--- config.mk ---
export PLATFORM = ihp-sg13g2
export DESIGN_NAME = heater_sched
export DESIGN_NICKNAME = d
export VERILOG_FILES = /design/src/rtl/heater_pkg.sv /design/src/rtl/heater_chan_fsm.sv /design/src/rtl/heater_sched.sv
export SDC_FILE = /design/constraint.sdc
export NUM_CORES = 1
export LEC_CHECK = 0
export BUFFER_PORTS_ARGS = -buffer_cell sg13g2_buf_2
export CAP_MARGIN = 20
export CELL_PAD_IN_SITES_DETAIL_PLACEMENT = 0
export CELL_PAD_IN_SITES_GLOBAL_PLACEMENT = 1
export CORE_MARGIN = 25
export CORE_UTILIZATION = 50
export DETAILED_ROUTE_END_ITERATION = 8
export PLACE_DENSITY = 0.8
export SLEW_MARGIN = 20
export SYNTH_ARGS = -nofsm -noshare
export SYNTH_HDL_FRONTEND = slang
export SYNTH_HIERARCHICAL = 1
export SYNTH_SLANG_ARGS = --single-unit
export TNS_END_PERCENT = 100
--- constraint.sdc ---
create_clock -name clk -period 4.8 [get_ports clk]
set_clock_uncertainty 0.05 [all_clocks]
set_input_delay 0.48 -clock clk [delete_from_list [all_inputs] [get_ports clk]]
set_output_delay 0.48 -clock clk [all_outputs]
set_load 0.005 [all_outputs]
--- src/rtl/heater_pkg.sv ---
// heater_pkg: shared channel state type and counter width helpers for the heater scheduler.
package heater_pkg;
  typedef enum logic [2:0] {IDLE, WAIT, ON, CLEAR, LOCKED} chan_state_e;
  localparam int RETRY_W = 8;
  function automatic int slot_w(input int slot_cycles);
    return (slot_cycles > 2) ? $clog2(slot_cycles) : 1;
  endfunction
  function automatic int clr_w(input int clr_cycles);
    return (clr_cycles > 2) ? $clog2(clr_cycles) : 1;
  endfunction
endpackage

--- src/rtl/heater_chan_fsm.sv ---
// heater_chan_fsm: per-channel IDLE/WAIT/ON/CLEAR/LOCKED sequencer with slot, clear and retry tracking.
module heater_chan_fsm
  import heater_pkg::*;
#(
  parameter int SLOT_CYCLES = 256,
  parameter int CLR_CYCLES  = 8,
  parameter int MAX_RETRY   = 3
) (
  input  logic clk,
  input  logic rst_n,
  input  logic req_i,
  input  logic grant_i,
  input  logic err_i,
  input  logic ack_i,
  output logic wait_o,
  output logic on_o,
  output logic leave_o,
  output logic en_o,
  output logic clr_o,
  output logic lock_o
);
  localparam int SLOT_W = slot_w(SLOT_CYCLES);
  localparam int CLR_W  = clr_w(CLR_CYCLES);
  chan_state_e        state_q, state_d;
  logic [SLOT_W-1:0]  slot_q, slot_d;
  logic [CLR_W-1:0]   clr_q, clr_d;
  logic [RETRY_W-1:0] retry_q, retry_d;
  logic               slot_end, clr_end;
  assign slot_end = slot_q == SLOT_W'(SLOT_CYCLES - 1);
  assign clr_end  = clr_q == CLR_W'(CLR_CYCLES - 1);
  assign wait_o   = (state_q == WAIT) && req_i;
  assign on_o     = state_q == ON;
  // Departures from ON are visible to the arbiter so their budget can be reused this cycle
  assign leave_o  = on_o && (err_i || !req_i || slot_end);
  always_comb begin
    state_d = state_q;
    slot_d  = slot_q;
    clr_d   = clr_q;
    retry_d = retry_q;
    case (state_q)
      IDLE: state_d = req_i ? WAIT : IDLE;
      WAIT: begin
        if (!req_i) state_d = IDLE;
        else if (grant_i) begin
          state_d = ON;
          slot_d  = '0;
        end
      end
      ON: begin
        if (err_i) begin
          state_d = CLEAR;
          clr_d   = '0;
          retry_d = retry_q + RETRY_W'(1);
        end else if (!req_i || slot_end) begin
          state_d = req_i ? WAIT : IDLE;
          retry_d = slot_end ? '0 : retry_q;
        end else slot_d = slot_q + SLOT_W'(1);
      end
      CLEAR: begin
        if (clr_end) state_d = (err_i || retry_q == RETRY_W'(MAX_RETRY)) ? LOCKED : req_i ? WAIT : IDLE;
        else clr_d = clr_q + CLR_W'(1);
      end
      LOCKED: begin
        if (ack_i) begin
          state_d = IDLE;
          retry_d = '0;
        end
      end
      default: state_d = IDLE;
    endcase
  end
  always_ff @(posedge clk or negedge rst_n) begin
    if (!rst_n) begin
      state_q <= IDLE;
      slot_q  <= '0;
      clr_q   <= '0;
      retry_q <= '0;
      en_o    <= 1'b0;
      clr_o   <= 1'b0;
      lock_o  <= 1'b0;
    end else begin
      state_q <= state_d;
      slot_q  <= slot_d;
      clr_q   <= clr_d;
      retry_q <= retry_d;
      en_o    <= state_d == ON;
      clr_o   <= state_d == CLEAR;
      lock_o  <= state_d == LOCKED;
    end
  end
endmodule

--- src/rtl/heater_sched.sv ---
// heater_sched: round-robin heater slot arbiter under a concurrent-power budget.
// Define HEATER_SCHED_ERR_CNT_EN to add the saturating err_total error counter output.
module heater_sched
  import heater_pkg::*;
#(
  parameter int N           = 18,
  parameter int MAX_ACTIVE  = 4,
  parameter int SLOT_CYCLES = 256,
  parameter int CLR_CYCLES  = 8,
  parameter int MAX_RETRY   = 3
) (
  input  logic                   clk,
  input  logic                   rst_n,
  input  logic [N-1:0]           req,
  input  logic [N-1:0]           fault_ack,
  input  logic [N-1:0]           heater_error,
  output logic [N-1:0]           heater_enable,
  output logic [N-1:0]           heater_err_clear,
  output logic [N-1:0]           fault,
  output logic [$clog2(N+1)-1:0] active_cnt
`ifdef HEATER_SCHED_ERR_CNT_EN
  ,
  output logic [7:0]             err_total
`endif
);
  localparam int CNT_W = $clog2(N + 1);
  localparam int PTR_W = (N > 1) ? $clog2(N) : 1;
  logic [N-1:0]     wait_v, on_v, leave_v, grant_v;
  logic [PTR_W-1:0] rr_ptr_q, rr_ptr_d, gnt_idx, idx;
  logic [CNT_W-1:0] stay_cnt, act_d;
  logic             found, grant_en;
  for (genvar i = 0; i < N; i++) begin : g_chan
    heater_chan_fsm #(
      .SLOT_CYCLES(SLOT_CYCLES),
      .CLR_CYCLES (CLR_CYCLES),
      .MAX_RETRY  (MAX_RETRY)
    ) u_chan (
      .clk    (clk),
      .rst_n  (rst_n),
      .req_i  (req[i]),
      .grant_i(grant_v[i]),
      .err_i  (heater_error[i]),
      .ack_i  (fault_ack[i]),
      .wait_o (wait_v[i]),
      .on_o   (on_v[i]),
      .leave_o(leave_v[i]),
      .en_o   (heater_enable[i]),
      .clr_o  (heater_err_clear[i]),
      .lock_o (fault[i])
    );
  end
  // Budget counts only channels that remain ON past this edge
  always_comb begin
    stay_cnt = '0;
    found    = 1'b0;
    gnt_idx  = '0;
    idx      = '0;
    for (int k = 0; k < N; k++) stay_cnt = stay_cnt + CNT_W'(on_v[k] && !leave_v[k]);
    for (int k = 0; k < N; k++) begin
      idx = PTR_W'((int'(rr_ptr_q) + k) % N);
      if (!found && wait_v[idx]) begin
        found   = 1'b1;
        gnt_idx = idx;
      end
    end
    grant_en = found && (stay_cnt < CNT_W'(MAX_ACTIVE));
    grant_v  = grant_en ? N'(1) << gnt_idx : '0;
    rr_ptr_d = !grant_en ? rr_ptr_q : (gnt_idx == PTR_W'(N - 1)) ? '0 : gnt_idx + PTR_W'(1);
    act_d    = stay_cnt + CNT_W'(grant_en);
  end
  always_ff @(posedge clk or negedge rst_n) begin
    if (!rst_n) begin
      rr_ptr_q   <= '0;
      active_cnt <= '0;
    end else begin
      rr_ptr_q   <= rr_ptr_d;
      active_cnt <= act_d;
    end
  end
`ifdef HEATER_SCHED_ERR_CNT_EN
  logic [15:0] err_sum;
  always_comb begin
    err_sum = {8'd0, err_total};
    for (int k = 0; k < N; k++) err_sum = err_sum + 16'(on_v[k] && heater_error[k]);
  end
  always_ff @(posedge clk or negedge rst_n) begin
    if (!rst_n) err_total <= '0;
    else err_total <= (err_sum > 16'd255) ? 8'hff : err_sum[7:0];
  end
`endif
endmodule
--- ihp-sg13g2_excerpts/config.mk ---
# Some lines of ihp-sg13g2/config.mk
# A value set with ?= is a default, which the design's own settings replace.
export DONT_USE_CELLS += \
sg13g2_lgcp_1 \
sg13g2_sighold \
sg13g2_slgcp_1 \
sg13g2_dfrbp_2
export CORE_MARGIN ?= 17.5
export PLACE_DENSITY ?= 0.65
export MIN_ROUTING_LAYER    ?= Metal2
export MAX_ROUTING_LAYER    ?= Metal5
--- ihp-sg13g2_excerpts/tech.lef ---
# Some lines of ihp-sg13g2/lef/sg13g2_tech.lef
LAYER Metal2
  TYPE ROUTING ;
  DIRECTION VERTICAL ;
  PITCH 0.48 ;
  WIDTH 0.20 ;
END Metal2
LAYER Metal3
  TYPE ROUTING ;
  DIRECTION HORIZONTAL ;
  PITCH 0.42 ;
  WIDTH 0.20 ;
END Metal3
LAYER Metal4
  TYPE ROUTING ;
  DIRECTION VERTICAL ;
  PITCH 0.48 ;
  WIDTH 0.20 ;
END Metal4
LAYER Metal5
  TYPE ROUTING ;
  DIRECTION HORIZONTAL ;
  PITCH 0.42 ;
  WIDTH 0.20 ;
END Metal5
# Some lines of ihp-sg13g2/lef/sg13g2_stdcell.lef
SITE CoreSite
  CLASS CORE ;
  SIZE 0.48 BY 3.78 ;
END CoreSite
--- ihp-sg13g2_excerpts/setRC.tcl ---
# Some lines of ihp-sg13g2/setRC.tcl
# kohm/um and pF/um, for estimates until the routed wires are extracted.
set_layer_rc -layer Metal2 -resistance 2.53519E-03 -capacitance 1.69121E-04
set_layer_rc -layer Metal3 -resistance 1.54329E-03 -capacitance 1.82832E-04
set_layer_rc -layer Metal4 -resistance 6.31424E-04 -capacitance 1.66454E-04
set_layer_rc -layer Metal5 -resistance 6.84051E-04 -capacitance 8.57431E-05
set_wire_rc -signal -resistance 2.07259E-03 -capacitance 1.73072E-04
set_wire_rc -clock -resistance 2.48603E-03 -capacitance 1.44812E-04
--- ihp-sg13g2_excerpts/cells.lib ---
/* Parts of the Liberty data used for synthesis and timing (excerpt, values as in the source). It
   holds, for a selection of cell families, the type with the most instances after synthesis of run
   1. It also covers part of the worst setup path after synthesis of run 1. Some of that path's arcs
   have their delay table, with only the index points near the path's slews and loads. Of an arc's
   conditions, only those that set its delay on the path are kept. The other tables are samples, cut
   to their first index points. Everything else is left out. */
/* ihp-sg13g2/lib/sg13g2_stdcell_typ_1p20V_25C.lib */
library (sg13g2_stdcell_typ_1p20V_25C) {
  delay_model : table_lookup;
  capacitive_load_unit (1,pf);
  leakage_power_unit : "1pW";
  time_unit : "1ns";
  voltage_unit : "1V";
  nom_temperature : 25;
  nom_voltage : 1.2;
  operating_conditions (sg13g2_stdcell_typ_1p20V_25C) {
    process : 1;
    temperature : 25;
    voltage : 1.2;
  }
  lu_table_template (TIMING_DELAY_7x7ds1) {
    variable_1 : input_net_transition;
    variable_2 : total_output_net_capacitance;
  }
  power_lut_template (passive_POWER_7x1ds1) {
    variable_1 : input_transition_time;
  }
  cell (sg13g2_a21o_1) {
    area : 12.7008;
    pin (X) {
      direction : "output";
      function : "((A1*A2)+B1)";
      max_capacitance : 0.3;
      timing () {
        related_pin : "B1";
        timing_sense : positive_unate;
        timing_type : combinational;
        when : "(A1 * !A2)";
        cell_rise (TIMING_DELAY_7x7ds1) {
          index_1 ("0.0186, 0.0966, 0.174, 0.3294, 0.6408");
          index_2 ("0.001, 0.0234");
          values ( \
            "0.0528939, 0.119182", \
            "0.0869486, 0.154797", \
            "0.1082, 0.178382", \
            "0.137853, 0.21279", \
            "0.178423, 0.263195" \
          );
        }
      }
    }
    pin (A1) {
      direction : "input";
      capacitance : 0.00271758;
    }
    pin (A2) {
      direction : "input";
      capacitance : 0.00280734;
    }
    pin (B1) {
      direction : "input";
      capacitance : 0.00263163;
    }
  }
  cell (sg13g2_a21oi_1) {
    area : 9.072;
    cell_leakage_power : 114.477;
    pin (Y) {
      direction : "output";
      function : "!((A1*A2)+B1)";
      max_capacitance : 0.3;
    }
    pin (A1) {
      direction : "input";
      capacitance : 0.00301392;
    }
    pin (A2) {
      direction : "input";
      capacitance : 0.00304949;
    }
    pin (B1) {
      direction : "input";
      capacitance : 0.00287829;
    }
  }
  cell (sg13g2_and2_1) {
    area : 9.072;
    pin (X) {
      direction : "output";
      function : "(A*B)";
      max_capacitance : 0.3;
      timing () {
        related_pin : "B";
        timing_sense : positive_unate;
        timing_type : combinational;
        cell_rise (TIMING_DELAY_7x7ds1) {
          index_1 ("0.0186, 0.0966, 0.174, 0.3294");
          index_2 ("0.001, 0.0234");
          values ( \
            "0.0708644, 0.139707", \
            "0.101782, 0.171414", \
            "0.12286, 0.19369", \
            "0.153264, 0.226618" \
          );
        }
      }
    }
    pin (A) {
      direction : "input";
      capacitance : 0.00254256;
    }
    pin (B) {
      direction : "input";
      capacitance : 0.00253612;
    }
  }
  cell (sg13g2_buf_4) {
    area : 14.5152;
    pin (X) {
      direction : "output";
      function : "A";
      max_capacitance : 1.2;
      timing () {
        related_pin : "A";
        timing_sense : positive_unate;
        timing_type : combinational;
        cell_fall (TIMING_DELAY_7x7ds1) {
          index_1 ("0.0186, 0.0966, 0.174, 0.3294");
          index_2 ("0.001, 0.0936");
          values ( \
            "0.0624446, 0.126646", \
            "0.0998451, 0.165055", \
            "0.124525, 0.191821", \
            "0.159644, 0.231784" \
          );
        }
      }
    }
    pin (A) {
      direction : "input";
      capacitance : 0.00370215;
    }
  }
  cell (sg13g2_dfrbpq_1) {
    area : 48.9888;
    cell_leakage_power : 510.516;
    pin (Q) {
      direction : "output";
      function : "IQ";
      max_capacitance : 0.3;
    }
    pin (CLK) {
      direction : "input";
      capacitance : 0.00276968;
      internal_power () {
        rise_power (passive_POWER_7x1ds1) {
          index_1 ("0.0186, 0.0966, 0.174");
          values ( \
            "0.0110468, 0.0106605, 0.0106869" \
          );
        }
      }
    }
    pin (D) {
      direction : "input";
      capacitance : 0.00141962;
    }
    pin (RESET_B) {
      direction : "input";
      capacitance : 0.00508666;
    }
    ff (IQ,IQN) {
      clear : "RESET_B'";
      clocked_on : "CLK";
      next_state : "D";
    }
  }
  cell (sg13g2_mux2_1) {
    area : 18.144;
    pin (X) {
      direction : "output";
      function : "(!S*A0)+(S*A1)";
      max_capacitance : 0.3;
      timing () {
        related_pin : "S";
        timing_sense : negative_unate;
        timing_type : combinational;
        when : "(A0 * !A1)";
        cell_rise (TIMING_DELAY_7x7ds1) {
          index_1 ("0.0186, 0.0966");
          index_2 ("0.001, 0.0234, 0.039");
          values ( \
            "0.115562, 0.184804, 0.228487", \
            "0.148863, 0.218209, 0.261906" \
          );
        }
      }
    }
    pin (A0) {
      direction : "input";
      capacitance : 0.00278055;
    }
    pin (A1) {
      direction : "input";
      capacitance : 0.00288461;
    }
    pin (S) {
      direction : "input";
      capacitance : 0.00505031;
    }
  }
  cell (sg13g2_nand2_1) {
    area : 7.2576;
    cell_leakage_power : 81.2456;
    pin (Y) {
      direction : "output";
      function : "!(A*B)";
      max_capacitance : 0.3;
    }
    pin (A) {
      direction : "input";
      capacitance : 0.00288593;
    }
    pin (B) {
      direction : "input";
      capacitance : 0.00297812;
    }
  }
  cell (sg13g2_nand4_1) {
    area : 10.8864;
    pin (Y) {
      direction : "output";
      function : "!(A*B*C*D)";
      max_capacitance : 0.3;
      timing () {
        related_pin : "C";
        timing_sense : negative_unate;
        timing_type : combinational;
        cell_fall (TIMING_DELAY_7x7ds1) {
          index_1 ("0.0186, 0.0966");
          index_2 ("0.001, 0.0234");
          values ( \
            "0.0791897, 0.257114", \
            "0.10484, 0.287102" \
          );
        }
      }
    }
    pin (A) {
      direction : "input";
      capacitance : 0.00287103;
    }
    pin (B) {
      direction : "input";
      capacitance : 0.00301034;
    }
    pin (C) {
      direction : "input";
      capacitance : 0.00302907;
    }
    pin (D) {
      direction : "input";
      capacitance : 0.00299934;
    }
  }
  cell (sg13g2_nor2_1) {
    area : 7.2576;
    cell_leakage_power : 82.9235;
    pin (Y) {
      direction : "output";
      function : "!(A+B)";
      max_capacitance : 0.3;
    }
    pin (A) {
      direction : "input";
      capacitance : 0.00304068;
    }
    pin (B) {
      direction : "input";
      capacitance : 0.00291906;
    }
  }
  cell (sg13g2_nor2b_1) {
    area : 9.072;
    pin (Y) {
      direction : "output";
      function : "!(A+!B_N)";
      max_capacitance : 0.3;
      timing () {
        related_pin : "B_N";
        timing_sense : positive_unate;
        timing_type : combinational;
        cell_rise (TIMING_DELAY_7x7ds1) {
          index_1 ("0.0186, 0.0966, 0.174");
          index_2 ("0.001, 0.0234, 0.039");
          values ( \
            "0.0718906, 0.203199, 0.292994", \
            "0.105429, 0.236985, 0.327056", \
            "0.126989, 0.258726, 0.348764" \
          );
        }
      }
    }
    pin (A) {
      direction : "input";
      capacitance : 0.00292348;
    }
    pin (B_N) {
      direction : "input";
      capacitance : 0.00226593;
    }
  }
  cell (sg13g2_o21ai_1) {
    area : 9.072;
    cell_leakage_power : 126.64;
    pin (Y) {
      direction : "output";
      function : "!((A1+A2)*B1)";
      max_capacitance : 0.3;
    }
    pin (A1) {
      direction : "input";
      capacitance : 0.00337155;
    }
    pin (A2) {
      direction : "input";
      capacitance : 0.0033406;
    }
    pin (B1) {
      direction : "input";
      capacitance : 0.00320963;
    }
  }
}
Use of the excerpt's cells after synthesis of run 1
{"cell": "o21ai_1", "n": 456, "total_area_um2": 4136.8}
{"cell": "dfrbpq_1", "n": 442, "total_area_um2": 21653.0}
{"cell": "nand2_1", "n": 368, "total_area_um2": 2670.8}
{"cell": "nor2_1", "n": 298, "total_area_um2": 2162.8}
{"cell": "a21oi_1", "n": 232, "total_area_um2": 2104.7}
{"cell": "a21o_1", "n": 145, "total_area_um2": 1841.6}
{"cell": "nand4_1", "n": 133, "total_area_um2": 1447.9}
{"cell": "and2_1", "n": 118, "total_area_um2": 1070.5}
{"cell": "nor2b_1", "n": 97, "total_area_um2": 880.0}
{"cell": "mux2_1", "n": 54, "total_area_um2": 979.8}
{"cell": "buf_4", "n": 39, "total_area_um2": 566.1}
{"cell": "other types (26)", "n": 1632, "total_area_um2": 16902.2}
{"cell": "all cells", "n": 4014, "total_area_um2": 56416.2}

Worst setup path after synthesis of run 1, arc by arc
OpenSTA, ideal clock, no wires.
{"block": "synth_path_start", "path_kind": "register to register", "launch_clock_arrival_ns": 0.0000}
{"cell": "dfrbpq_1", "pins": "CLK -> Q", "edges": "rise -> rise", "in_slew_ns": 0.0000, "fanout": 6, "load_pF": 0.0182, "cell_delay_ns": 0.1973}
{"cell": "nor2b_2", "pins": "B_N -> Y", "edges": "rise -> rise", "in_slew_ns": 0.0831, "fanout": 6, "load_pF": 0.0179, "cell_delay_ns": 0.1600}
{"cell": "and2_1", "pins": "B -> X", "edges": "rise -> rise", "in_slew_ns": 0.1001, "fanout": 2, "load_pF": 0.0080, "cell_delay_ns": 0.1247}
{"cell": "buf_1", "pins": "A -> X", "edges": "rise -> rise", "in_slew_ns": 0.0474, "fanout": 11, "load_pF": 0.0317, "cell_delay_ns": 0.1511}
{"cell": "nor2b_1", "pins": "B_N -> Y", "edges": "rise -> rise", "in_slew_ns": 0.1373, "fanout": 2, "load_pF": 0.0053, "cell_delay_ns": 0.1419}
{"cell": "nand2b_1", "pins": "A_N -> Y", "edges": "rise -> rise", "in_slew_ns": 0.0654, "fanout": 2, "load_pF": 0.0086, "cell_delay_ns": 0.0944}
{"cell": "xnor2_1", "pins": "A -> Y", "edges": "rise -> rise", "in_slew_ns": 0.0636, "fanout": 5, "load_pF": 0.0172, "cell_delay_ns": 0.1677}
{"cell": "a21o_1", "pins": "B1 -> X", "edges": "rise -> rise", "in_slew_ns": 0.1766, "fanout": 2, "load_pF": 0.0088, "cell_delay_ns": 0.1330}
{"cell": "and3_1", "pins": "C -> X", "edges": "rise -> rise", "in_slew_ns": 0.0528, "fanout": 1, "load_pF": 0.0039, "cell_delay_ns": 0.1253}
{"cell": "buf_4", "pins": "A -> X", "edges": "rise -> rise", "in_slew_ns": 0.0417, "fanout": 5, "load_pF": 0.0150, "cell_delay_ns": 0.0946}
{"cell": "or3_1", "pins": "A -> X", "edges": "rise -> rise", "in_slew_ns": 0.0333, "fanout": 1, "load_pF": 0.0027, "cell_delay_ns": 0.0773}
{"cell": "buf_2", "pins": "A -> X", "edges": "rise -> rise", "in_slew_ns": 0.0256, "fanout": 8, "load_pF": 0.0219, "cell_delay_ns": 0.0914}
{"cell": "[5 not listed]"}
{"cell": "mux2_1", "pins": "S -> X", "edges": "fall -> rise", "in_slew_ns": 0.0716, "fanout": 4, "load_pF": 0.0119, "cell_delay_ns": 0.1719}
{"cell": "nand4_1", "pins": "C -> Y", "edges": "rise -> fall", "in_slew_ns": 0.0648, "fanout": 1, "load_pF": 0.0036, "cell_delay_ns": 0.1149}
{"cell": "buf_4", "pins": "A -> X", "edges": "fall -> fall", "in_slew_ns": 0.0921, "fanout": 8, "load_pF": 0.0265, "cell_delay_ns": 0.1156}
{"cell": "or2_1", "pins": "A -> X", "edges": "fall -> fall", "in_slew_ns": 0.0371, "fanout": 1, "load_pF": 0.0036, "cell_delay_ns": 0.1070}
{"cell": "buf_4", "pins": "A -> X", "edges": "fall -> fall", "in_slew_ns": 0.0303, "fanout": 8, "load_pF": 0.0227, "cell_delay_ns": 0.0831}
{"cell": "nor3_1", "pins": "C -> Y", "edges": "fall -> rise", "in_slew_ns": 0.0325, "fanout": 2, "load_pF": 0.0057, "cell_delay_ns": 0.1016}
{"cell": "and2_1", "pins": "B -> X", "edges": "rise -> rise", "in_slew_ns": 0.1148, "fanout": 2, "load_pF": 0.0062, "cell_delay_ns": 0.1230}
{"cell": "a221oi_1", "pins": "A2 -> Y", "edges": "rise -> fall", "in_slew_ns": 0.0407, "fanout": 1, "load_pF": 0.0036, "cell_delay_ns": 0.0761}
{"cell": "buf_4", "pins": "A -> X", "edges": "fall -> fall", "in_slew_ns": 0.0987, "fanout": 7, "load_pF": 0.0216, "cell_delay_ns": 0.1150}
{"cell": "buf_8", "pins": "A -> X", "edges": "fall -> fall", "in_slew_ns": 0.0338, "fanout": 10, "load_pF": 0.0281, "cell_delay_ns": 0.0799}
{"cell": "nor4_1", "pins": "C -> Y", "edges": "fall -> rise", "in_slew_ns": 0.0266, "fanout": 1, "load_pF": 0.0027, "cell_delay_ns": 0.1203}
{"cell": "a21o_1", "pins": "B1 -> X", "edges": "rise -> rise", "in_slew_ns": 0.1176, "fanout": 1, "load_pF": 0.0014, "cell_delay_ns": 0.0940}
{"block": "synth_capture", "arrival_ns": 3.4978, "t_required_ns": 4.6332, "setup_slack_ns": 1.1354}

==> summary.txt, run 1 <==
Route
  • Vias per cell: 7.053
  • Post-Route WL: 121.8 mm
  • Via count: 30300
  • Initial DRC count: 2297
  • Pre-antenna DRT Iters: 5
  • ANT nets after route: 0
  • Number of remaining DRC errors: 0
  • Post-DR wirelength/cell: 28.35 um

Layout
  • Number of fill cells: 6466
  • Fraction of layout cells with a size suffix above 1: 6.378%
  • Nets: 4353
  • Ant diodes: 0
  • Area growth syn-to-layout: 7.291%

Yosys
  • Area contributors post-synth: dfrbpq_1 (38%), o21ai_1 (7.3%), nand2_1 (4.7%)
  • Most frequent cells after synthesis: o21ai_1 (456), dfrbpq_1 (442), nand2_1 (368), nor2_1 (298), a21oi_1 (232)
  • Synthesized Nets: 4070
  • Top cell type's share of synthesized area: 38.38%
  • Post-synthesis sequential area ratio: 38.38%
  • Warnings from Yosys: 21
  • Post-synth top area cell: dfrbpq_1
  • Mapped Area: 0.05642 mm2
  • Most frequent cell after synthesis: o21ai_1
  • Post-Syn Instances: 4014
  • Syn Area/Cell: 14.06 um2
  • Distinct cell type count after synthesis: 37
  • Yosys reg bits: 442
  • Top_reg_cell synth: dfrbpq_1

Power and ir drop
  • Power density cells: 281.5 mW/mm2
  • Peak supply drop: 6.034 mV
  • P_leak: 3430 nW

Critical path
  • Crit path kind: reg -> reg
  • Worst Path Buf+Inv: 6
  • Worst endpoint data arrival time: 4680 ps
  • Type of origin of the critical path: flip-flop
  • Worst path most repeated cell: buf_1
  • Data required time of the critical path: 4930 ps
  • Crit path max-delay family: simple AND/OR/NAND/NOR gates
  • Worst Path Max Fanout: 8
  • Critical Path Sink Type: flip-flop
  • Cell Chain, Critical Path: buf_1, buf_2, inv_1, buf_1, a21oi_1, xnor2_1, mux4_1, or2_1, a221oi_1, nand3_1, o21ai_1, nand3_1, nand4_1, buf_1, or2_1, nor2_1, and2_1, a221oi_1, buf_2, nand3b_1, a21o_1
  • Max incr delay on CP: 400 ps
  • Slowest stage cell, crit path: a221oi_1

Global routing
  • Initial antenna violation count: 0
  • First-pass GRT wire length: 190.2 mm
  • Total GRT Usage: 10.33%
  • Vias in the first global route: 29290
  • Pin count of the biggest net entering global routing: 9
  • Global route overflow: 0

Placement
  • IO Port Bufs: 114
  • GPL Wtd Cong: 0.5861
  • DP Wirelength: 94.34 mm

STA
  • Post-layout min period: 4547 ps
  • F_max: 219.9 MHz
  • Worst slew pin tran: 498.3 ps
  • Setup TNS: 0 ps
  • Setup-failing EPs final: 0
  • Max-fanout violation count: 0
  • Slew headroom: 80.13%
  • Tcrit/Tclk final: 94.73%
  • WHS: 234.7 ps
  • Fin. Hold Viols: 0
  • Fin. max-slew vios: 0

Clock network
  • Bufs on Longest Clock Path: 3
  • CTS tree: built
  • Clock slew at reported path FFs: 30 ps
  • CTS sink cnt: 442
  • Total CTS buffers: 65
  • CTS root buf: buf_16
  • Worst-Skew Late Latency: 300 ps
  • Htree depth: 3
  • Hold_buf cts: 0

Job
  • Max cap viols: 0

Die
  • Number of placement rows: 88
  • Number of tapcells: 0
  • Core Box Area: 0.1114 mm2
  • DIE AREA: 0.1489 mm2
  • Die extent in y: 385.9 um
  • Initial core utilization: 50.62%
  • IO Count: 115
  • Die width: 385.9 um

Run status
  • Status: finished clean

Min path
  • Worst hold-check path type: reg -> reg
per-layer routing:
layer / global-route usage (%) / wire (um) / up-vias
Metal2: 25.13 / 60250 / 14000
Metal3: 16.30 / 53330 / 995
Metal5: 0.1303 / 737 / -
Metal1: - / - / 15260
Metal4: 0.6379 / 7470 / 44
through the flow:
| step | total power, mW | area [um2] | worst slack, ps | cells | utilization (%) |
|---|---|---|---|---|---|
| final | 17.04 | 60530 | 253.2 | 4296 | 54.31 |
| after global routing | 17.94 | 60530 | -43.55 | 4296 | 54.31 |
| after CTS | 16.86 | 60430 | 185.8 | 4288 | 54.22 |
| after detailed placement | 13.72 | 57430 | 140.5 | 4222 | 51.53 |
| after global placement | 13.75 | 57430 | 117.0 | 4222 | 51.53 |
| after floorplan | 11.87 | 56420 | 1135 | 4014 | - |
worst paths after layout:
kind                                                         from                                      to  slack, ps  depth (start not counted)
max                                       rr_ptr_q[4]$_DFFE_PN0P_  g_chan[7].u_chan/slot_q[2]$_DFFE_PN0P_        250                         21
min                        g_chan[4].u_chan/slot_q[7]$_DFFE_PN0P_  g_chan[4].u_chan/slot_q[7]$_DFFE_PN0P_        230                          2
max reg2reg                               rr_ptr_q[4]$_DFFE_PN0P_  g_chan[7].u_chan/slot_q[2]$_DFFE_PN0P_        250                         21
min reg2reg                g_chan[4].u_chan/slot_q[7]$_DFFE_PN0P_  g_chan[4].u_chan/slot_q[7]$_DFFE_PN0P_        230                          2
max in group asynchronous                                   rst_n   g_chan[2].u_chan/clr_q[1]$_DFFE_PN0P_       3050                          6
min in group asynchronous                                   rst_n   g_chan[8].u_chan/clr_q[1]$_DFFE_PN0P_        570                          2
state kept, by name, summed over array words and instances, names as in the netlist:
signal	count
active_cnt	5
g_chan.u_chan/clr_o	18
g_chan.u_chan/clr_q	54
g_chan.u_chan/en_o	18
g_chan.u_chan/retry_q	144
g_chan.u_chan/slot_q	144
g_chan.u_chan/state_q	54
rr_ptr_q	5
report_power, final:
group | total, mW | switching, mW | internal (mW)
Clock | 3.09 | 1.09 | 2.00
Combinational | 7.45 | 4.68 | 2.76
Sequential | 6.50 | 0.477 | 6.02
layout by cell type (no fill, tap or decap), types with 20 or more instances in the layout:
| cell | count |
|---|---|
| and2_1 | 118 |
| nand3b_1 | 154 |
| nand2b_1 | 94 |
| a21o_1 | 145 |
| or3_1 | 31 |
| xnor2_1 | 49 |
| or4_1 | 22 |
| nor4_1 | 165 |
| mux2_1 | 54 |
| dfrbpq_1 | 442 |
| a21oi_1 | 232 |
| and4_1 | 64 |
| a22oi_1 | 69 |
| nand3_1 | 204 |
| inv_1 | 227 |
| o21ai_1 | 456 |
| nor2b_1 | 97 |
| or2_1 | 82 |
| buf_2 | 131 |
| buf_1 | 333 |
| nand2_1 | 368 |
| a221oi_1 | 77 |
| nor3_1 | 77 |
| buf_16 | 66 |
| nand4_1 | 133 |
| inv_2 | 20 |
| a21oi_2 | 21 |
| nor2_1 | 296 |
| nor2b_2 | 20 |
worst register-to-register path, delay by kind of cell (launching register included):
family          cells  stage delay, ps
simple gates        8            1210
compound gates      5            1200
buf+inv             6            1060
xor+xnor            1             330
mux                 1             310
flops               1             280
area by class of cell:
cell class	count	area [um2]	area share, %
Clock buffer	66	2994	4.946
Multi-Input combinational cell	3075	30850	50.97
Sequential cell	442	21650	35.77
Timing Repair Buffer	466	3652	6.034
Inverter	247	1381	2.281
kinds of logic (layout without fill, tap and decap cells):
family                    Yosys count  count (layout)  synth area share (%)
buffers and inverters             497             779                 7.011
muxes                              63              63                 2.345
DFF                               442             442                 38.38
xor gates and xnor gates           57              57                 1.467
AOI/OAI and AO/OA                1000            1000                 18.18
and+or+nand+nor                  1955            1955                 32.62
repair_timing:
| item | CTS | global route |
|---|---|---|
| gates resized for setup | 0 | 7 |
| setup buffers | 0 | 8 |
| endpoints found under the setup margin | 0 | 136 |
(Power assumes the default switching activity.)
==> run 2: changes to the inputs <==
CTS_BUF_LIST = sg13g2_buf_8   (was unset)
==> summary.txt, run 2 (synthesis results as in run 1) <==
STA
  • Min setup slack post-route: 252.0 ps (was 253.2 ps)
  • Fin. max-slew vios: 0 (unchanged)
  • Fin. Hold Viols: 0 (unchanged)
  • Setup-failing EPs final: 0 (unchanged)
  • Worst slew pin tran: 509.7 ps (was 498.3 ps)
  • F_max: 219.9 MHz (about the same)
  • Post-layout min period: 4548 ps (was 4547 ps)
  • Slew headroom: 79.67% (was 80.13%)
  • Setup TNS: 0 ps (unchanged)
  • Max-fanout violation count: 0 (unchanged)
  • Tcrit/Tclk final: 94.75% (was 94.73%)

Placement
  • IO Port Bufs: 114 (unchanged)
  • Pre-CTS setup slack: 140.5 ps (unchanged)
  • GPL Wtd Cong: 0.5861 (unchanged)
  • Post-Place Cell Area: 0.05743 mm2 (unchanged)
  • DP Wirelength: 94.34 mm (unchanged)

Min path
  • Worst hold-check path type: reg -> reg (unchanged)

Clock network
  • Clock slew at reported path FFs: 40 ps (was 30 ps)
  • CTS tree: built (unchanged)
  • Bufs on Longest Clock Path: 3 (unchanged)
  • Htree depth: 3 (unchanged)
  • CTS root buf: buf_8 (was buf_16)
  • Worst-Skew Late Latency: 340 ps (was 300 ps)
  • CTS sink cnt: 442 (unchanged)
  • Hold_buf cts: 0 (unchanged)
  • Total CTS buffers: 65 (unchanged)

Global routing
  • Total GRT Usage: 10.29% (was 10.33%)
  • Pin count of the biggest net entering global routing: 9 (unchanged)
  • Vias in the first global route: 29230 (was 29290)
  • First-pass GRT wire length: 189.9 mm (was 190.2 mm)
  • Initial antenna violation count: 0 (unchanged)
  • Global route overflow: 0 (unchanged)

Layout
  • Commonest cells after routing, fill and taps aside: o21ai_1 (456), dfrbpq_1 (442), nand2_1 (368) (unchanged)
  • Most common cell after layout, fill and taps aside: o21ai_1 (unchanged)
  • Area growth syn-to-layout: 4.782% (was 7.291%)
  • Fraction of layout cells with a size suffix above 1: 6.394% (was 6.378%)
  • Nets: 4356 (was 4353)
  • Largest registers: g_chan.u_chan/retry_q (144), g_chan.u_chan/slot_q (144) (unchanged)
  • Ant diodes: 0 (unchanged)
  • Fin area: 0.05912 mm2 (was 0.06053 mm2)

Critical path
  • Worst Path Max Fanout: 8 (unchanged)
  • Data required time of the critical path: 4960 ps (was 4930 ps)
  • Type of origin of the critical path: flip-flop (unchanged)
  • Worst endpoint data arrival time: 4710 ps (was 4680 ps)
  • Critical Path Sink Type: flip-flop (unchanged)
  • Crit path kind: reg -> reg (unchanged)

Die
  • Core Box Area: 0.1114 mm2 (unchanged)
  • Die extent in y: 385.9 um (unchanged)
  • Number of tapcells: 0 (unchanged)
  • Initial core utilization: 50.62% (unchanged)
  • Number of placement rows: 88 (unchanged)
  • Die width: 385.9 um (unchanged)
  • DIE AREA: 0.1489 mm2 (unchanged)
  • IO Count: 115 (unchanged)

Route
  • Post-Route WL: 121.6 mm (was 121.8 mm)
  • Vias per cell: 7.029 (was 7.053)
  • ANT nets after route: 0 (unchanged)
  • Pre-antenna DRT Iters: 5 (unchanged)
  • Number of remaining DRC errors: 0 (unchanged)
  • Via count: 30230 (was 30300)
  • Initial DRC count: 2063 (was 2297)
  • Post-DR wirelength/cell: 28.27 um (was 28.35 um)

Power and ir drop
  • P_leak: 3468 nW (was 3430 nW)
  • Peak supply drop: 5.549 mV (was 6.034 mV)
  • Power density cells: 268.6 mW/mm2 (was 281.5 mW/mm2)
  • Final Power: 15.88 mW (was 17.04 mW)

Run status
  • Status: finished clean (unchanged)

Job
  • Max cap viols: 0 (unchanged)
-- run 2: cell count changes in the layout (fill, tap and decap cells not counted), sizes merged --
cell / before / now
inv: 247 / 250
buf: 532 / 534
-- run 2: path summary, 6_finish.rpt --
path | from | endpoint | slack (ps) | cells after the start
worst max-delay path | rr_ptr_q[4]$_DFFE_PN0P_ | g_chan[15].u_chan/slot_q[3]$_DFFE_PN0P_ | 250 | 23
worst min-delay path | g_chan[4].u_chan/slot_q[7]$_DFFE_PN0P_ | g_chan[4].u_chan/slot_q[7]$_DFFE_PN0P_ | 240 | 2
worst max register to register | rr_ptr_q[4]$_DFFE_PN0P_ | g_chan[15].u_chan/slot_q[3]$_DFFE_PN0P_ | 250 | 23
worst min register to register | g_chan[4].u_chan/slot_q[7]$_DFFE_PN0P_ | g_chan[4].u_chan/slot_q[7]$_DFFE_PN0P_ | 240 | 2
max in group asynchronous | rst_n | g_chan[16].u_chan/retry_q[2]$_DFFE_PN0P_ | 3070 | 6
min in group asynchronous | rst_n | g_chan[8].u_chan/clr_q[1]$_DFFE_PN0P_ | 540 | 2
-- run 2: final cells by class --
cell class,count,area (um2)
clock inverter,3,21.77
timing repair buffer,469,3676
clock buffer,65,1533
multi-input combinational,3075,30850
inverter,247,1381
sequential,442,21650
fill,6595,52330
-- run 2: repair_timing --
item / in CTS / in global routing
setup endpoints to repair: 0 / 135
setup buffers: 0 / 11
resized for setup: 0 / 7
-- run 2: power by group --
group	internal (mW)	switching [mW]	total (mW)
registers	6.01	0.476	6.49
clock network	1.00	0.920	1.92
logic	2.77	4.69	7.47
total	9.78	6.09	15.9
-- run 2: metrics by stage --
stage	hold slack, ps	cells	util (%)
6_report	238.1	4301	53.04
5_1_grt	233.2	4301	53.04
4_1_cts	237.3	4290	52.93
3_5_place_dp	228.4	4222	51.53
3_3_place_gp	223.8	4222	51.53
2_1_floorplan	213.6	4014	-
-- run 2: critical path: stages (launching register included) --
cell	delay (ps)
dfrbpq_1	290
buf_1	210
buf_2	160
inv_1	120
buf_1	190
a21oi_1	320
xnor2_1	330
mux4_1	320
or2_1	140
a221oi_1	240
nand4_1	160
nand4_1	90
nand3_1	170
and4_1	260
a221oi_1	210
buf_1	150
nand3_1	210
inv_1	100
and2_1	120
a221oi_1	100
buf_1	160
buf_1	100
nand3b_1	100
a21o_1	130
-- run 2: metal layers --
metal   track usage [%]  wire length [um]  up-vias
Metal5           0.1303               750        -
Metal1                -                 -    15270
Metal4           0.5871              7231       50
Metal2            24.94             60730    13920
Metal3            16.36             52870      992
==> run 3: changes to the inputs <==
CORE_ASPECT_RATIO = 1.25   (was unset)
CORE_MARGIN = 30   (was 25)
==> summary.txt, run 3 (synthesis results as in run 1) <==
Run status
  • Status: finished clean (unchanged)

Global routing
  • Global route overflow: 0 (unchanged)
  • First-pass GRT wire length: 191.8 mm (was 189.9 mm)
  • Pin count of the biggest net entering global routing: 9 (unchanged)
  • Vias in the first global route: 29040 (was 29230)
  • Initial antenna violation count: 1 (was 0)
  • Total GRT Usage: 9.907% (was 10.29%)

STA
  • Worst slew pin tran: 535.5 ps (was 509.7 ps)
  • Setup TNS: 0 ps (unchanged)
  • Tcrit/Tclk final: 91.38% (was 94.75%)
  • Min setup slack post-route: 413.6 ps (was 252.0 ps)
  • Fin. Hold Viols: 0 (unchanged)
  • Slew headroom: 78.64% (was 79.67%)
  • F_max: 228.0 MHz (was 219.9 MHz)
  • Fin. max-slew vios: 0 (unchanged)
  • Setup-failing EPs final: 0 (unchanged)
  • Post-layout min period: 4386 ps (was 4548 ps)
  • Max-fanout violation count: 0 (unchanged)
  • RSZ-0062 raised after global routing: no

Die
  • IO Count: 115 (unchanged)
  • Die width: 360.5 um (was 385.9 um)
  • Number of placement rows: 99 (was 88)
  • Initial core utilization: 50.25% (was 50.62%)
  • Die extent in y: 435.6 um (was 385.9 um)
  • Number of tapcells: 0 (unchanged)
  • DIE AREA: 0.1570 mm2 (was 0.1489 mm2)
  • Core Box Area: 0.1123 mm2 (was 0.1114 mm2)

Route
  • Metal4 routed WL: 9.095 mm (was 7.231 mm)
  • Metal3 wire len: 51.28 mm (was 52.87 mm)
  • Number of remaining DRC errors: 0 (unchanged)
  • Post-DR wirelength/cell: 28.76 um (was 28.27 um)
  • DRT Metal2 WL: 62.94 mm (was 60.73 mm)
  • Pre-antenna DRT Iters: 5 (unchanged)
  • Via count: 30570 (was 30230)
  • Post-Route WL: 123.7 mm (was 121.6 mm)
  • Initial DRC count: 2370 (was 2063)
  • ANT nets after route: 0 (unchanged)
  • Vias per cell: 7.105 (was 7.029)

Critical path
  • Critical Path Sink Type: flip-flop (unchanged)
  • Worst Path Max Fanout: 8 (unchanged)
  • Crit path kind: reg -> reg (unchanged)
  • R2r setup slk: 410 ps (was 250 ps)
  • Cell Chain, Critical Path: buf_1, xor2_1, buf_1, buf_1, nand2_1, o21ai_1, a221oi_1, nor3_1, a21oi_2, nor4_2, buf_1, nand4_1, and4_1, and4_1, a221oi_1, nand3_1, buf_1, inv_1, and2_1, a221oi_1, buf_1, nor4_1, a21o_1 (was buf_1, buf_2, inv_1, buf_1, a21oi_1, xnor2_1, mux4_1, or2_1, a221oi_1, nand4_1, nand4_1, nand3_1, and4_1, a221oi_1, buf_1, nand3_1, inv_1, and2_1, a221oi_1, buf_1, buf_1, nand3b_1, a21o_1)
  • Crit path max-delay family: simple AND/OR/NAND/NOR gates (unchanged)
  • Worst path most repeated cell: buf_1 (unchanged)
  • Worst Path Buf+Inv: 7 (was 8)
  • Data required time of the critical path: 4970 ps (was 4960 ps)
  • Max incr delay on CP: 330 ps (about the same)
  • Type of origin of the critical path: flip-flop (unchanged)
  • Slowest stage cell, crit path: nor4_2 (was xnor2_1)
  • Worst endpoint data arrival time: 4550 ps (was 4710 ps)

Power and ir drop
  • Power density cells: 269.6 mW/mm2 (was 268.6 mW/mm2)
  • Peak supply drop: 13.30 mV (was 5.549 mV)
  • P_leak: 3523 nW (was 3468 nW)

Placement
  • IO Port Bufs: 114 (unchanged)
  • Post-Place Cell Area: 0.05746 mm2 (was 0.05743 mm2)
  • DP Wirelength: 96.68 mm (was 94.34 mm)
  • GPL Wtd Cong: 0.6202 (was 0.5861)
  • Pre-CTS setup slack: -43.08 ps (was 140.5 ps)

Min path
  • Worst hold-check path type: reg -> reg (unchanged)

Clock network
  • Bufs on Longest Clock Path: 3 (unchanged)
  • Clock slew at reported path FFs: 30 ps (was 40 ps)
  • CTS sink cnt: 442 (unchanged)
  • Hold_buf cts: 0 (unchanged)
  • Htree depth: 3 (unchanged)
  • CTS tree: built (unchanged)
  • Total CTS buffers: 65 (unchanged)
  • CTS root buf: buf_8 (unchanged)
  • Worst-Skew Late Latency: 350 ps (was 340 ps)

Layout
  • Sequential cell area: 0.02165 mm2 (unchanged)
  • Fin area: 0.05918 mm2 (was 0.05912 mm2)
  • Fraction of layout cells with a size suffix above 1: 6.509% (was 6.394%)
  • Most common cell after layout, fill and taps aside: o21ai_1 (unchanged)
  • Commonest cells after routing, fill and taps aside: o21ai_1 (456), dfrbpq_1 (442), nand2_1 (368) (unchanged)
  • Multi-input gate area: 0.03084 mm2 (was 0.03085 mm2)
  • Number of fill cells: 6646 (was 6595)
  • Largest registers: g_chan.u_chan/retry_q (144), g_chan.u_chan/slot_q (144) (unchanged)
  • Ant diodes: 0 (unchanged)
  • Nets: 4356 (unchanged)
  • Area growth syn-to-layout: 4.888% (was 4.782%)

Job
  • Max cap viols: 0 (unchanged)
==> run 3: cell count changes in the layout (fill, tap and decap cells not counted), sizes merged <==
cell,before,now
inv,250,251
==> run 3: through the flow <==
step,cells,util [%],total power [mW],hold WS (ps)
after detailed placement,4222,51.18,13.76,228.2
after CTS,4291,52.57,15.71,238.3
after global routing,4302,52.71,16.86,241.3
after global placement,4222,51.18,13.77,226.4
final,4302,52.71,15.96,238.0
after floorplan,4014,-,11.87,213.6
==> run 3: tightest hold or removal path, cell delays in order, from the launching register on <==
cell      delay [ps]
dfrbpq_1         180
inv_1             30
a22oi_1           40
==> run 3: path summary, 6_finish.rpt <==
| check | to | start | cells past startpoint |
|---|---|---|---|
| max in group asynchronous | g_chan[3].u_chan/en_o$_DFF_PN0_ | rst_n | 7 |
| min | g_chan[15].u_chan/slot_q[7]$_DFFE_PN0P_ | g_chan[15].u_chan/slot_q[7]$_DFFE_PN0P_ | 2 |
| max | g_chan[15].u_chan/slot_q[4]$_DFFE_PN0P_ | rr_ptr_q[1]$_DFFE_PN0P_ | 23 |
| min in group asynchronous | g_chan[14].u_chan/retry_q[2]$_DFFE_PN0P_ | rst_n | 1 |
| max reg2reg | g_chan[15].u_chan/slot_q[4]$_DFFE_PN0P_ | rr_ptr_q[1]$_DFFE_PN0P_ | 23 |
| min reg2reg | g_chan[15].u_chan/slot_q[7]$_DFFE_PN0P_ | g_chan[15].u_chan/slot_q[7]$_DFFE_PN0P_ | 2 |
==> run 3: layout make-up <==
type                    instances  share of cell area [%]
flip-flops and latches        442                   36.59
clock buffers                  65                   2.591
multi-input cells            3075                   52.11
inverters                     247                   2.333
clock inverters                 4                 0.04293
repair buffers                469                   6.335
==> run 3: routing by layer <==
layer	vias up	GRT usage (%)	part of all wire, %
Metal1	15290	-	-
Metal2	14140	25.43	51
Metal3	1108	14.67	41
Metal4	33	0.7032	7.4
Metal5	-	0	0.32
==> run 3: power breakdown <==
group	total [mW]	internal, mW	switching (mW)
Combinational	7.51	2.83	4.68
Sequential	6.51	6.01	0.500
Clock	1.93	1.00	0.926
==> run 3: what timing repair did <==
| item | CTS | global route |
|---|---|---|
| setup buffers | 0 | 11 |
| hold endpoints to repair | 0 | 0 |
| resized for setup | 0 | 4 |
| setup endpoints to repair | 0 | 113 |
